### src/rtl/logic_unit_seq.sv
// Digit-serial bitwise logic unit: evaluates op(A, B) W bits per clock, lowest chunk first,
// under a start/busy/done handshake, with a zero flag on the completed result.
module logic_unit_seq #(
  parameter int N = 32,
  parameter int W = 8
) (
  input  logic         clk,
  input  logic         rst,
  input  logic         start,
  input  logic [2:0]   op,
  input  logic [N-1:0] A,
  input  logic [N-1:0] B,
  output logic         busy,
  output logic         done,
  output logic [N-1:0] C,
  output logic         zero
);

  localparam int K  = N / W;
  localparam int IW = $clog2(K + 1);

  localparam logic [1:0] S_IDLE = 2'd0;
  localparam logic [1:0] S_RUN  = 2'd1;
  localparam logic [1:0] S_DONE = 2'd2;

  if ((N % W) != 0) begin : g_bad_width
    $error("logic_unit_seq: N (%0d) must be an integer multiple of W (%0d)", N, W);
  end

  function automatic logic [W-1:0] apply_op(input logic [2:0] o,
                                             input logic [W-1:0] a,
                                             input logic [W-1:0] b);
    case (o)
      3'b000:  apply_op = a & b;
      3'b001:  apply_op = a | b;
      3'b010:  apply_op = a ^ b;
      3'b011:  apply_op = ~(a | b);
      3'b100:  apply_op = ~(a & b);
      3'b101:  apply_op = ~(a ^ b);
      3'b110:  apply_op = a & ~b;
      default: apply_op = a;
    endcase
  endfunction

  logic [1:0]    state_q, state_d;
  logic [IW-1:0] idx_q, idx_d;
  logic [2:0]    op_q, op_d;
  logic [N-1:0]  a_q, a_d;
  logic [N-1:0]  b_q, b_d;
  logic [N-1:0]  c_q, c_d;
  logic          nz_q, nz_d;
  logic          zero_q, zero_d;

  logic [31:0]   shamt;
  logic [N-1:0]  a_sh, b_sh;
  logic [W-1:0]  chunk;
  logic          last;

  always_comb begin
    state_d = state_q;
    idx_d   = idx_q;
    op_d    = op_q;
    a_d     = a_q;
    b_d     = b_q;
    c_d     = c_q;
    nz_d    = nz_q;
    zero_d  = zero_q;

    // Current chunk is brought down to bit 0 so the op function works on W bits only
    shamt = 32'(idx_q) * 32'(W);
    a_sh  = a_q >> shamt;
    b_sh  = b_q >> shamt;
    chunk = apply_op(op_q, a_sh[W-1:0], b_sh[W-1:0]);
    last  = (idx_q == IW'(K - 1));

    case (state_q)
      S_IDLE: begin
        if (start) begin
          a_d     = A;
          b_d     = B;
          op_d    = op;
          c_d     = '0;
          idx_d   = '0;
          nz_d    = 1'b0;
          state_d = S_RUN;
        end
      end
      S_RUN: begin
        // C was cleared on accept, so OR-ing the shifted chunk writes exactly that slice
        c_d   = c_q | (N'(chunk) << shamt);
        nz_d  = nz_q | (|chunk);
        idx_d = idx_q + IW'(1);
        if (last) begin
          zero_d  = ~(nz_q | (|chunk));
          state_d = S_DONE;
        end
      end
      S_DONE:  state_d = S_IDLE;
      default: state_d = S_IDLE;
    endcase
  end

  always_ff @(posedge clk or posedge rst) begin
    if (rst) begin
      state_q <= S_IDLE;
      idx_q   <= '0;
      op_q    <= '0;
      a_q     <= '0;
      b_q     <= '0;
      c_q     <= '0;
      nz_q    <= 1'b0;
      zero_q  <= 1'b0;
    end else begin
      state_q <= state_d;
      idx_q   <= idx_d;
      op_q    <= op_d;
      a_q     <= a_d;
      b_q     <= b_d;
      c_q     <= c_d;
      nz_q    <= nz_d;
      zero_q  <= zero_d;
    end
  end

  assign busy = (state_q == S_RUN);
  assign done = (state_q == S_DONE);
  assign C    = c_q;
  assign zero = zero_q;

endmodule

### config.mk
export PLATFORM = ihp-sg13g2
export DESIGN_NAME = logic_unit_seq
export DESIGN_NICKNAME = d
export VERILOG_FILES = /design/src/rtl/logic_unit_seq.sv
export SDC_FILE = /design/constraint.sdc
export NUM_CORES = 1
export LEC_CHECK = 0
export BUFFER_PORTS_ARGS = -buffer_cell sg13g2_buf_1
export CAP_MARGIN = 15
export CORE_MARGIN = 18
export CORE_UTILIZATION = 56
export DETAILED_ROUTE_END_ITERATION = 7
export GPL_TIMING_DRIVEN = 0
export MAX_ROUTING_LAYER = Metal4
export PLACE_DENSITY = 0.82
export SKIP_LAST_GASP = 1
export SYNTH_ARGS = -nofsm -noshare
export SYNTH_HDL_FRONTEND = slang
export SYNTH_SLANG_ARGS = --single-unit
### constraint.sdc
create_clock -name clk -period 3.3 [get_ports clk]
set_clock_uncertainty 0.15 [all_clocks]
set_input_delay 0.33 -clock clk [delete_from_list [all_inputs] [get_ports clk]]
set_output_delay 0.33 -clock clk [all_outputs]
set_load 0.05 [all_outputs]
-- Word level (Yosys, flattened, before mapping)
Cells that the tools add are included.
- flip-flop bits (word level): 106
- add/subtract/negate cells: 1
- equal/unequal tests: 11
- shift operators: 3
- muxes and demuxes: 10
- bitwise gates (word level): 11
- reduce and logical (&&, ||, !) cells: 8
- operator list (kind ; count):
    case mux 32 bit (2 select lines) ; 1
    >> shifter 32 x 6 -> 8 bit ; 2
    case mux 8 bit (7 select lines) ; 1
    2-to-1 mux 32 bit ; 1
    NOT 8 bit ; 4
    bitwise OR 32 bit ; 1
    left shift 8 x 6 -> 32 bit ; 1
    AND 8 bit ; 2
    == test 3 x 2 -> 1 bit (second input constant) ; 3
    == test 3 bit (second input constant) ; 3
    bitwise OR 8 bit ; 1
    AND reduction 2 bit ; 4
    OR reduction 8 bit ; 1
    XOR 8 bit ; 1
    case mux 3 bit (2 select lines) ; 1
    2-to-1 mux 2 bit ; 2
    case mux 2 bit (2 select lines) ; 1
    adder 3 x 1 -> 3 bit (second input constant) ; 1
    == test 3 x 1 -> 1 bit (second input constant) ; 1
    logical NOT 3 bit ; 1
    2-to-1 mux 3 bit ; 1
    == test 2 x 1 -> 1 bit (second input constant) ; 1
    == test 2 bit (second input constant) ; 1
    logical NOT 2 bit ; 1
    other kinds (7) ; 7

-- Longest topological paths before layout
Gate-level depths: netlist of the first run.
- depth after elaboration: 7
- mapped depth: 10

-- Least setup slack after synthesis of the first run
Ideal clock, no wire load.
- path kind: register -> register
- start: register idx_q[1]
- end: register zero_q (netlist: zero)
- setup time: 0.118 ns
- arrival: 1.352 ns
- setup slack: 1.680 ns
- cell stages (with the launch flop): 10
- buffers on the path: 2
- path through: dfrbpq_1 > buf_16 > buf_16 > mux4_1 > nor2b_1 > a221oi_1 > o21ai_1 > nor4_2 > and4_1 > mux2_1
- cells in the longest elaborated chain, start to end: 7
- elaborated cells between the ends (all ways): 16
- classes of those cells: 1 x eq/ne; 2 x shift; 1 x mux; 10 x bitwise; 2 x reduce/logical
- ends and longest elaborated chain (what ; line ; source):
    start, declared ; 46 ; logic [IW-1:0] idx_q, idx_d;
    start signal, assigned ; 115 ; idx_q <= idx_d;
    >> shifter 32 x 6 -> 8 bit (on tied branches) ; 72, 71 ;
    NOT 8 bit (tied with other cells) ; 40 ; 3'b110: apply_op = a & ~b;
    AND 8 bit (tied with other cells) ; 40 ;
    case mux 8 bit (7 select lines) ; 33 ; case (o)
    OR reduction 8 bit ; 94 ; zero_d = ~(nz_q | (|chunk));
    bitwise OR 1 bit ; 94 ;
    NOT 1 bit ; 94 ;
    end signal, assigned ; 121 ; zero_q <= zero_d;
    end, declared ; 52 ; logic zero_q, zero_d;
Several ways; a longest one is shown, not always the timed one.
A chain may end at the register's enable or synchronous reset.

-- Final worst setup path of the first run
Ends and elaborated chain as after synthesis.

==> results of run 1 <==
-- state kept, by name, summed over array words and instances (netlist names) --
register and count:
idx_q 3, op_q 3, C 32, b_q 32, state_q 2, a_q 32, nz_q 1, zero 1
-- stage by stage --
step           area, sq um  setup WS, ns
2_1_floorplan         9490         0.790
3_3_place_gp         10200         0.196
3_5_place_dp         10600         0.899
4_1_cts              11000         0.859
5_1_grt              11500         0.726
6_report             11500         0.828
-- area by class of cell --
cell class | count | area, sq um
inverter | 10 | 54.4
timing repair buffer | 176 | 1540
clock buffer | 17 | 392
clock inverter | 6 | 32.7
multi-input combinational | 296 | 3790
buffer | 38 | 459
sequential | 106 | 5190
fill | 735 | 5200
-- power by group --
part / internal [uW] / switching (uW)
clock network: 372 / 306
logic: 1120 / 1540
registers: 2590 / 213
total: 4080 / 2060
-- critical path, delay by kind of cell, from the launching register on --
kind | cells | cell delay, ns
buffers and inverters | 5 | 0.85
AO/OA/AOI/OAI | 1 | 0.09
flip-flops | 1 | 0.22
multiplexers | 2 | 0.35
AND/OR/NAND/NOR | 4 | 0.68
-- kinds of logic after synthesis --
family | share of synthesized area
buffers and inverters | 0.0541
AOI/OAI and AO/OA | 0.0980
and+or+nand+nor | 0.109
muxes | 0.192
DFF | 0.547
-- worst paths after layout --
kind	end	cells past startpoint	slack [ns]
max	zero	12	0.83
min	a_q[2]	2	0.03
max reg2reg	zero	12	0.83
min reg2reg	C[10]	2	0.13
max in group asynchronous	b_q[11]	7	1.93
min in group asynchronous	zero	4	0.33
-- layout by cell type, fill, tap and decap left out, drive strengths merged, types with 2 or more instances in the layout --
cell type	netlist	layout
buf	38	202
dfrbpq	106	106
mux2	67	67
o21ai	64	64
nand2	42	42
dlygate4sd3	0	29
a21oi	22	22
nor2	20	20
inv	10	16
nor2b	16	16
mux4	16	16
a221oi	8	8
nand2b	7	7
nand3	7	7
or3	7	7
nor4	5	5
or4	3	3
and2	2	2
a22oi	2	2
nand4	2	2
and4	2	2
-- routing by layer --
| layer | vias up | global-route usage |
|---|---|---|
| Metal5 | - | - |
| Metal1 | 2109 | - |
| Metal3 | 185 | 0.144 |
| Metal2 | 1997 | 0.254 |
| Metal4 | 0 | 0.00508 |
-- repair_timing --
action	CTS	global route
endpoints found under the setup margin	0	0
setup buffers	0	0
hold buffers	2	27
endpoints found under the hold margin	2	27
==> summary.md, run 1 <==
| Metric | Value |
|---|---|
| CTS Sinks | `106` |
| Synth area leaders | `dfrbpq_1 (55%), mux2_1 (13%), mux4_1 (6.4%)` |
| Yosys Warn Count | `1` |
| Post_cts resized | `0` |
| Setup TNS | `0 ns` |
| Antenna violations before repair | `0` |
| Max-fanout violation count | `1` |
| Die height | `166 um` |
| Cells after DPL | `597` |
| Maximum fanout along the worst path | `8` |
| WL Metal3 | `8450 um` |
| GRT Overall Usage | `0.136` |
| Port buffer count | `104` |
| Seq/Total Area, Yosys | `0.547` |
| GPL Wtd Cong | `0.654` |
| Count leader, synth | `dfrbpq_1` |
| Syn-to-layout area delta | `20.7%` |
| Pwr/cell area | `536 nW/um^2` |
| Final core occ | `0.688` |
| CTS buffer count | `17` |
| Max clock buf depth | `2` |
| Critical path required time | `3.38 ns` |
| Critical R2R Launch | `idx_q[1]` |
| Synth Instances | `450` |
| Share of cells above drive strength 1 | `0.0555` |
| Vias/cell | `6.61` |
| Register bit total from synthesis | `106` |
| DRT Pass-1 Iters | `5` |
| Hold Path Origin | `A[2]` |
| Clock insertion delay at the later pin of the skew report | `0.35 ns` |
| DP HPWL | `15100 um` |
| Worst Max-Slew Pin Slew | `0.341 ns` |
| Vias in the first global route | `4335` |
| Fmax achieved | `404 MHz` |
| Post-route DRC violation count | `0` |
| Synth cell count leaders | `dfrbpq_1 (106), mux2_1 (67), o21ai_1 (64)` |
| Max-Cap Viols | `0` |
| Initial Util | `0.570` |
| Syn nets | `520` |
| Die Wd | `166 um` |
| # diodes | `0` |
| Die area | `27600 sq um` |
| Crit path capture type | `register` |
| Io pins | `105` |
| Period utilisation layout | `0.749` |
| Crit path largest cell delay | `0.27 ns` |
| Syn Area/Cell | `21.1 sq um` |
| Max Slew Vio Count | `0` |
| Finished Layout Cells | `649` |
| Reg clk slew, reported paths | `0.04 ns` |
| H-tree depth | `4` |
| Nets | `715` |
| Worst hold slack | `0.0250 ns` |
| Yosys cell types | `30` |
| Critical path arrival | `2.55 ns` |
| CTS root buffer | `buf_4` |
| Metal4 routed WL | `1130 um` |
| WL final | `20400 um` |
| Synthesized area | `9490 sq um` |
| Worst vdd ir | `0.00641 V` |
| Via count | `4291` |
| Worst-path cell chain | `buf_16, buf_16, buf_1, buf_4, buf_1, mux4_1, a21oi_1, or4_1, nand4_1, nor4_1, and4_1, mux2_1` |
| Top FF cell, synth | `dfrbpq_1` |
| Drt wl/cell | `31.4 um` |
| Tap Cells | `0` |
| Setup violations, final | `0` |
| Max-slew headroom | `0.864` |
| RSZ-0062 raised after global routing | `false` |
| First-pass GRT wire length | `30500 um` |
| Setup crit start kind | `register` |
| Crit path time final | `2.47 ns` |
| Final antenna-violating net count | `0` |
| Area leader, netlist | `dfrbpq_1` |
| HP Class | `in2reg` |
| Leak | `0.412 uW` |
| Area of the core | `16700 sq um` |
| Largest net degree at the start of global routing | `17` |
| Total power | `6140 uW` |
| Total congestion overflow | `0` |
| Synth top area share | `0.547` |
| Status | `finished with violations` |
| Highest Signal Layer | `Metal4` |
| CTS tree | `built` |
| WL Metal2 | `10800 um` |
| Drt first-iter violations | `231` |
| Max stage delay cell, worst path | `buf_1` |
| Final-report hold violation count | `0` |
| WS Path Type | `reg2reg` |
| Critical Path Start | `idx_q[1]` |
| Failing checks | `fanout limit` |
| Site Rows | `34` |
Note: power is estimated with default switching activity, not from simulation.
==> inputs of run 2 (changes only) <==
==> constraint.sdc (replaced) <==
create_clock -name clk -period 2.58 [get_ports clk]
set_clock_uncertainty 0.15 [all_clocks]
set_input_delay 0.258 -clock clk [delete_from_list [all_inputs] [get_ports clk]]
set_output_delay 0.258 -clock clk [all_outputs]
set_load 0.05 [all_outputs]
==> run 2 against run 1 <==
Against the previous run:
- the run still ends with fanout limit unresolved
- count of clock-buffer cells in the layout is the same
- worst hold slack gained 0.084 ns
- cell area grew 5.4%
- critical path depth is the same
- clock power grew 30%
- maximum frequency grew 0.73%
- combinational power grew 30%
- total power grew 29%
- routed wire length grew 7.5%
- first-iteration DRC count grew 6.1%
- largest cell class unchanged
==> summary.md, run 2 (synthesis gave the netlist of run 1 again) <==
| Metric | Value |
|---|---|
| DRT Pass-1 Iters | `5 (unchanged)` |
| # diodes | `0 (unchanged)` |
| Max stage delay cell, worst path | `buf_1` |
| Critical path arrival | `2.53 ns (-0.02 ns)` |
| HP Class | `in2reg` |
| Setup violations, final | `0 (unchanged)` |
| Setup crit start kind | `register` |
| Critical path required time | `2.66 ns (-0.72 ns)` |
| GPL Wtd Cong | `0.654 (unchanged)` |
| Maximum fanout along the worst path | `8 (unchanged)` |
| Largest net degree at the start of global routing | `17 (unchanged)` |
| Io pins | `105 (unchanged)` |
| Vias in the first global route | `4655 (+7.4%)` |
| CTS buffer count | `17 (unchanged)` |
| H-tree depth | `4 (unchanged)` |
| Most common cell after layout, fill and taps aside | `buf_1` |
| Placed cell areas | `10600 sq um (unchanged)` |
| Post-route DRC violation count | `0 (unchanged)` |
| Antenna violations before repair | `0 (unchanged)` |
| GRT Metal4 Usage | `0.00999 (+0.00491)` |
| Leading cell types in the layout, fill and taps excluded | `buf_1 (170), dfrbpq_1 (106), mux2_1 (67), dlygate4sd3_1 (67), o21ai_1 (64)` |
| Nets | `753 (+5.3%)` |
| Die area | `27600 sq um (unchanged)` |
| Worst Max-Slew Pin Slew | `0.351 ns (+0.0100 ns)` |
| Metal4 routed WL | `1200 um (+6.7%)` |
| Worst hold slack | `0.109 ns (+0.0844 ns)` |
| Crit path capture type | `register` |
| Fmax achieved | `407 MHz (+0.73%)` |
| Max-slew headroom | `0.860 (-0.00399)` |
| Pre-CTS WS | `0.179 ns (-0.720 ns)` |
| CTS tree | `built` |
| Max-fanout violation count | `1 (unchanged)` |
| Post-CTS Setup Repair Bufs | `0 (unchanged)` |
| WL Metal3 | `8750 um (+3.6%)` |
| Pwr/cell area | `658 nW/um^2 (+23%)` |
| GRT Overall Usage | `0.151 (+0.0152)` |
| WL final | `21900 um (+7.5%)` |
| Setup TNS | `0 ns (unchanged)` |
| Final antenna-violating net count | `0 (unchanged)` |
| Site Rows | `34 (unchanged)` |
| Max Slew Vio Count | `0 (unchanged)` |
| Final WS setup | `0.126 ns (-0.702 ns)` |
| Die height | `166 um (unchanged)` |
| Initial Util | `0.570 (unchanged)` |
| Max clock buf depth | `2 (unchanged)` |
| RSZ-0062 raised after global routing | `false` |
| Drt first-iter violations | `245 (+6.1%)` |
| GRT busiest layer | `Metal2` |
| Final-report hold violation count | `0 (unchanged)` |
| CTS root buffer | `buf_4` |
| Crit path time final | `2.45 ns (-0.0180 ns)` |
| Failing checks | `fanout limit` |
| Grt Metal2 use | `0.292 (+0.0377)` |
| DP HPWL | `15100 um (unchanged)` |
| WS Path Type | `reg2reg` |
| Status | `finished with violations` |
| Clock insertion delay at the later pin of the skew report | `0.35 ns (about the same)` |
| First-pass GRT wire length | `33800 um (+11%)` |
| Tap Cells | `0 (unchanged)` |
| Crit path largest cell delay | `0.27 ns (about the same)` |
| WL Metal2 | `12000 um (+11%)` |
| Drt wl/cell | `31.9 um (+1.6%)` |
| Reg clk slew, reported paths | `0.04 ns (about the same)` |
| Metal3 GRT Util | `0.150 (+0.00595)` |
| Via count | `4508 (+5.1%)` |
| Period utilisation layout | `0.951 (+0.202)` |
| Kind of cell adding the most delay to the critical path | `buffers and inverters` |
| Syn-to-layout area delta | `27.2%` |
| Worst path bufs/invs | `5 (unchanged)` |
| Worst vdd ir | `0.0112 V (+75%)` |
| Leak | `0.393 uW (-4.6%)` |
| Max-Cap Viols | `0 (unchanged)` |
| Area of the core | `16700 sq um (unchanged)` |
| CTS Sinks | `106 (unchanged)` |
| Port buffer count | `104 (unchanged)` |
| Die Wd | `166 um (unchanged)` |
| Share of cells above drive strength 1 | `0.0524 (-0.00307)` |
| Total congestion overflow | `0 (unchanged)` |
| Post-layout instance area | `12100 sq um (+5.4%)` |
| Worst-path cell chain | `buf_16, buf_16, buf_1, buf_4, buf_1, mux4_1, a21oi_1, or4_1, nand4_1, nor4_1, and4_1, mux2_1` |
| Vias/cell | `6.56 (-0.75%)` |
==> run 2: cell types whose count changed in the layout (fill, tap and decap cells not counted), sizes merged <==
cell	delta
dlygate4sd3	+38
==> run 2: timing repair <==
action                    in CTS  in global routing
hold buffers                  66                  1
hold endpoints to repair      66                  1
resized for setup              0                  0
==> run 2: worst min-delay path: stages <==
cell and delay [ns]:
buf_1 0.07, nand2_1 0.10, nand2_1 0.08, o21ai_1 0.04
==> run 2: final timing paths <==
check	startpoint	endpoint	slack, ns	cells past startpoint
worst max-delay path	idx_q[1]	zero	0.13	12
worst min-delay path	start	C[31]	0.11	4
worst max register to register	idx_q[1]	zero	0.13	12
worst min register to register	C[10]	C[10]	0.13	2
max in group asynchronous	rst	b_q[3]	1.28	7
min in group asynchronous	rst	zero	0.27	4
==> run 2: final cells by class <==
type	instances	area, sq um
Multi-Input combinational cell	296	3790
Clock inverter	6	32.7
Inverter	10	54.4
Buffer	38	459
Sequential cell	106	5190
Timing Repair Buffer	214	2160
Clock buffer	17	392
Fill cell	668	4580
==> run 2: where the power goes <==
group	total, uW	switching, uW	internal, uW
Clock	883	407	476
Sequential	3590	279	3310
Combinational	3470	2010	1460
Total	7940	2690	5250
==> run 2: stage by stage <==
stage | util | power [uW] | cells
floorplan | - | 6040 | 450
global placement | 0.615 | 6710 | 554
detailed placement | 0.634 | 6920 | 597
CTS | 0.724 | 7870 | 686
global route | 0.725 | 8310 | 687
finish | 0.725 | 7940 | 687
==> run 2: routing by layer <==
layer	vias up	share of wire
Metal1	2188	-
Metal5	-	0
Metal3	180	0.40
Metal2	2140	0.55
Metal4	0	0.055
==> inputs of run 3 (changes only) <==
--- a/config.mk
+++ b/config.mk
@@ -5,14 +5,17 @@
 export SDC_FILE = /design/constraint.sdc
 export NUM_CORES = 1
 export LEC_CHECK = 0
+export ABC_CLOCK_PERIOD_IN_PS = 2580
 export BUFFER_PORTS_ARGS = -buffer_cell sg13g2_buf_1
 export CAP_MARGIN = 15
+export CELL_PAD_IN_SITES_DETAIL_PLACEMENT = 1
+export CELL_PAD_IN_SITES_GLOBAL_PLACEMENT = 1
 export CORE_MARGIN = 18
-export CORE_UTILIZATION = 56
+export CORE_UTILIZATION = 46
 export DETAILED_ROUTE_END_ITERATION = 7
 export GPL_TIMING_DRIVEN = 0
 export MAX_ROUTING_LAYER = Metal4
-export PLACE_DENSITY = 0.82
+export PLACE_DENSITY_LB_ADDON = 0.1
 export SKIP_LAST_GASP = 1
 export SYNTH_ARGS = -nofsm -noshare
 export SYNTH_HDL_FRONTEND = slang
==> run 3 against run 2 <==
Against the previous run:
- the run still ends with fanout limit unresolved
- combinational power about the same
- worst hold slack worse by 0.10 ns
- cell area up 1.2%
- setup slack better by 0.089 ns
- global-route usage down 1.8 points
- count of clock-buffer cells in the layout unchanged
- final cell count down 2.2%
- sequential cell count unchanged
- total power up 6.7%
- maximum frequency up 3.8%
- critical endpoint unchanged
==> summary.md, run 3 (synthesis gave the netlist of run 1 again) <==
| Metric | Value |
|---|---|
| Status | `finished with violations` |
| Failing checks | `fanout limit` |
| Max-fanout violation count | `1 (unchanged)` |
| Leak | `0.527 uW (+34%)` |
| DP HPWL | `17300 um (+14%)` |
| Most common cell after layout, fill and taps aside | `buf_1` |
| CTS root buffer | `buf_8` |
| Nets | `738 (-2.0%)` |
| Total congestion overflow | `0 (unchanged)` |
| Antenna violations before repair | `0 (unchanged)` |
| Setup TNS | `0 ns (unchanged)` |
| Post-CTS Setup Repair Bufs | `0 (unchanged)` |
| Initial Util | `0.475 (-0.0954)` |
| Max clock buf depth | `2 (unchanged)` |
| Metal4 routed WL | `819 um (-32%)` |
| Maximum fanout along the worst path | `8 (unchanged)` |
| Max-slew headroom | `0.842 (-0.0177)` |
| Die Wd | `180 um (+8.1%)` |
| First-pass GRT wire length | `34000 um (+0.75%)` |
| WL Metal3 | `9530 um (+9.0%)` |
| Final core occ | `0.611 (-0.114)` |
| Critical path required time | `2.61 ns (-0.05 ns)` |
| Syn-to-layout area delta | `28.7%` |
| Vias/cell | `6.27 (-4.5%)` |
| Final antenna-violating net count | `0 (unchanged)` |
| WL final | `22600 um (+3.0%)` |
| HP Class | `in2reg` |
| RSZ-0062 raised after global routing | `false` |
| Share of cells above drive strength 1 | `0.0551 (+0.00266)` |
| Crit path capture type | `register` |
| WS Path Type | `reg2reg` |
| GPL Wtd Cong | `0.620 (-5.2%)` |
| Port buffer count | `104 (unchanged)` |
| Via count | `4212 (-6.6%)` |
| Fmax achieved | `423 MHz (+3.8%)` |
| CTS Sinks | `106 (unchanged)` |
| Post-route DRC violation count | `0 (unchanged)` |
| CTS buffer count | `17 (unchanged)` |
| Io pins | `105 (unchanged)` |
| Finished Layout Cells | `672 (-2.2%)` |
| Vias in the first global route | `4665 (+0.21%)` |
| Setup violations, final | `0 (unchanged)` |
| CTS tree | `built` |
| DRT Pass-1 Iters | `4 (-1)` |
| Pwr/cell area | `694 nW/um^2 (+5.5%)` |
| Area of the core | `20000 sq um (+20%)` |
| Reg clk slew, reported paths | `0.03 ns (about the same)` |
| Site Rows | `37 (+8.8%)` |
| H-tree depth | `4 (unchanged)` |
| Max Slew Vio Count | `0 (unchanged)` |
| Die height | `180 um (+8.1%)` |
| # diodes | `0 (unchanged)` |
| Die area | `32300 sq um (+17%)` |
| Setup crit start kind | `register` |
| Max-Cap Viols | `0 (unchanged)` |
| WL Metal2 | `12300 um (+2.2%)` |
| Largest net degree at the start of global routing | `17 (unchanged)` |
| Worst hold slack | `0.00922 ns (-0.100 ns)` |
| Worst Max-Slew Pin Slew | `0.395 ns (+0.0444 ns)` |
| Tap Cells | `0 (unchanged)` |
| Worst vdd ir | `0.00823 V (-26%)` |
| Clock insertion delay at the later pin of the skew report | `0.30 ns (-0.05 ns)` |
| Critical path arrival | `2.40 ns (-0.13 ns)` |
| Cells after DPL | `594 (-0.50%)` |
| Final-report hold violation count | `0 (unchanged)` |
| Crit path time final | `2.37 ns (-0.0889 ns)` |
| GRT Overall Usage | `0.133 (-0.0178)` |
| FILL cells | `1176 (+76%)` |
| Drt first-iter violations | `212 (-13%)` |
| Drt wl/cell | `33.6 um (+5.3%)` |
| Period utilisation layout | `0.917 (-0.0345)` |
| Leading cell types in the layout, fill and taps excluded | `buf_1 (166), dfrbpq_1 (106), mux2_1 (67)` |
-- run 3: critical path: stages, from the launching register on --
cell      delay [ns]
dfrbpq_1        0.21
buf_16          0.10
buf_16          0.07
buf_2           0.17
buf_4           0.15
buf_1           0.20
mux4_1          0.25
a21oi_1         0.12
or4_1           0.13
nand4_1         0.11
nor4_1          0.23
and4_1          0.23
mux2_1          0.11
-- run 3: where the power goes --
part	switching [uW]	internal [uW]
Combinational	2030	1450
Sequential	262	3320
Clock	477	935
Total	2770	5710
-- run 3: layout make-up --
cell class,count,area [sq um],share of cell area
clock buffers,17,749,0.0613
plain buffers,38,459,0.0376
repair buffers,199,1950,0.159
multi-input cells,296,3790,0.310
clock inverters,6,32.7,0.00267
inverters,10,54.4,0.00445
flip-flops and latches,106,5190,0.425
-- run 3: worst paths after layout --
check                           cells past startpoint  endpoint  slack (ns)      from
worst max-delay path                               12      zero        0.21  idx_q[1]
worst min-delay path                                2    a_q[0]       0.009      A[0]
worst max register to register                     12      zero        0.21  idx_q[1]
worst min register to register                      2      C[9]        0.13      C[9]
max in group asynchronous                           7     C[12]        1.11       rst
min in group asynchronous                           3   op_q[2]        0.21       rst
-- run 3: repair_timing --
item                                   in CTS  in global routing
endpoints found under the hold margin      51                  4
gates resized for setup                     0                  1
hold buffers                               51                  4
setup endpoints to repair                   0                  2
-- run 3: metal layers --
metal | part of all wire | vias up | GRT usage
Metal4 | 0.036 | 0 | 0.00363
Metal2 | 0.54 | 1952 | 0.247
Metal5 | 0 | - | -
Metal3 | 0.42 | 98 | 0.145
Metal1 | - | 2162 | -
-- run 3: per-stage QoR --
step | setup slack [ns] | total power (uW) | area (sq um)
3_5_place_dp | 0.0782 | 7040 | 10500
6_report | 0.215 | 8480 | 12200
4_1_cts | 0.0514 | 8520 | 12200
2_1_floorplan | 0.142 | 6040 | 9490
5_1_grt | 0.0761 | 8930 | 12200
3_3_place_gp | -0.561 | 6830 | 10200
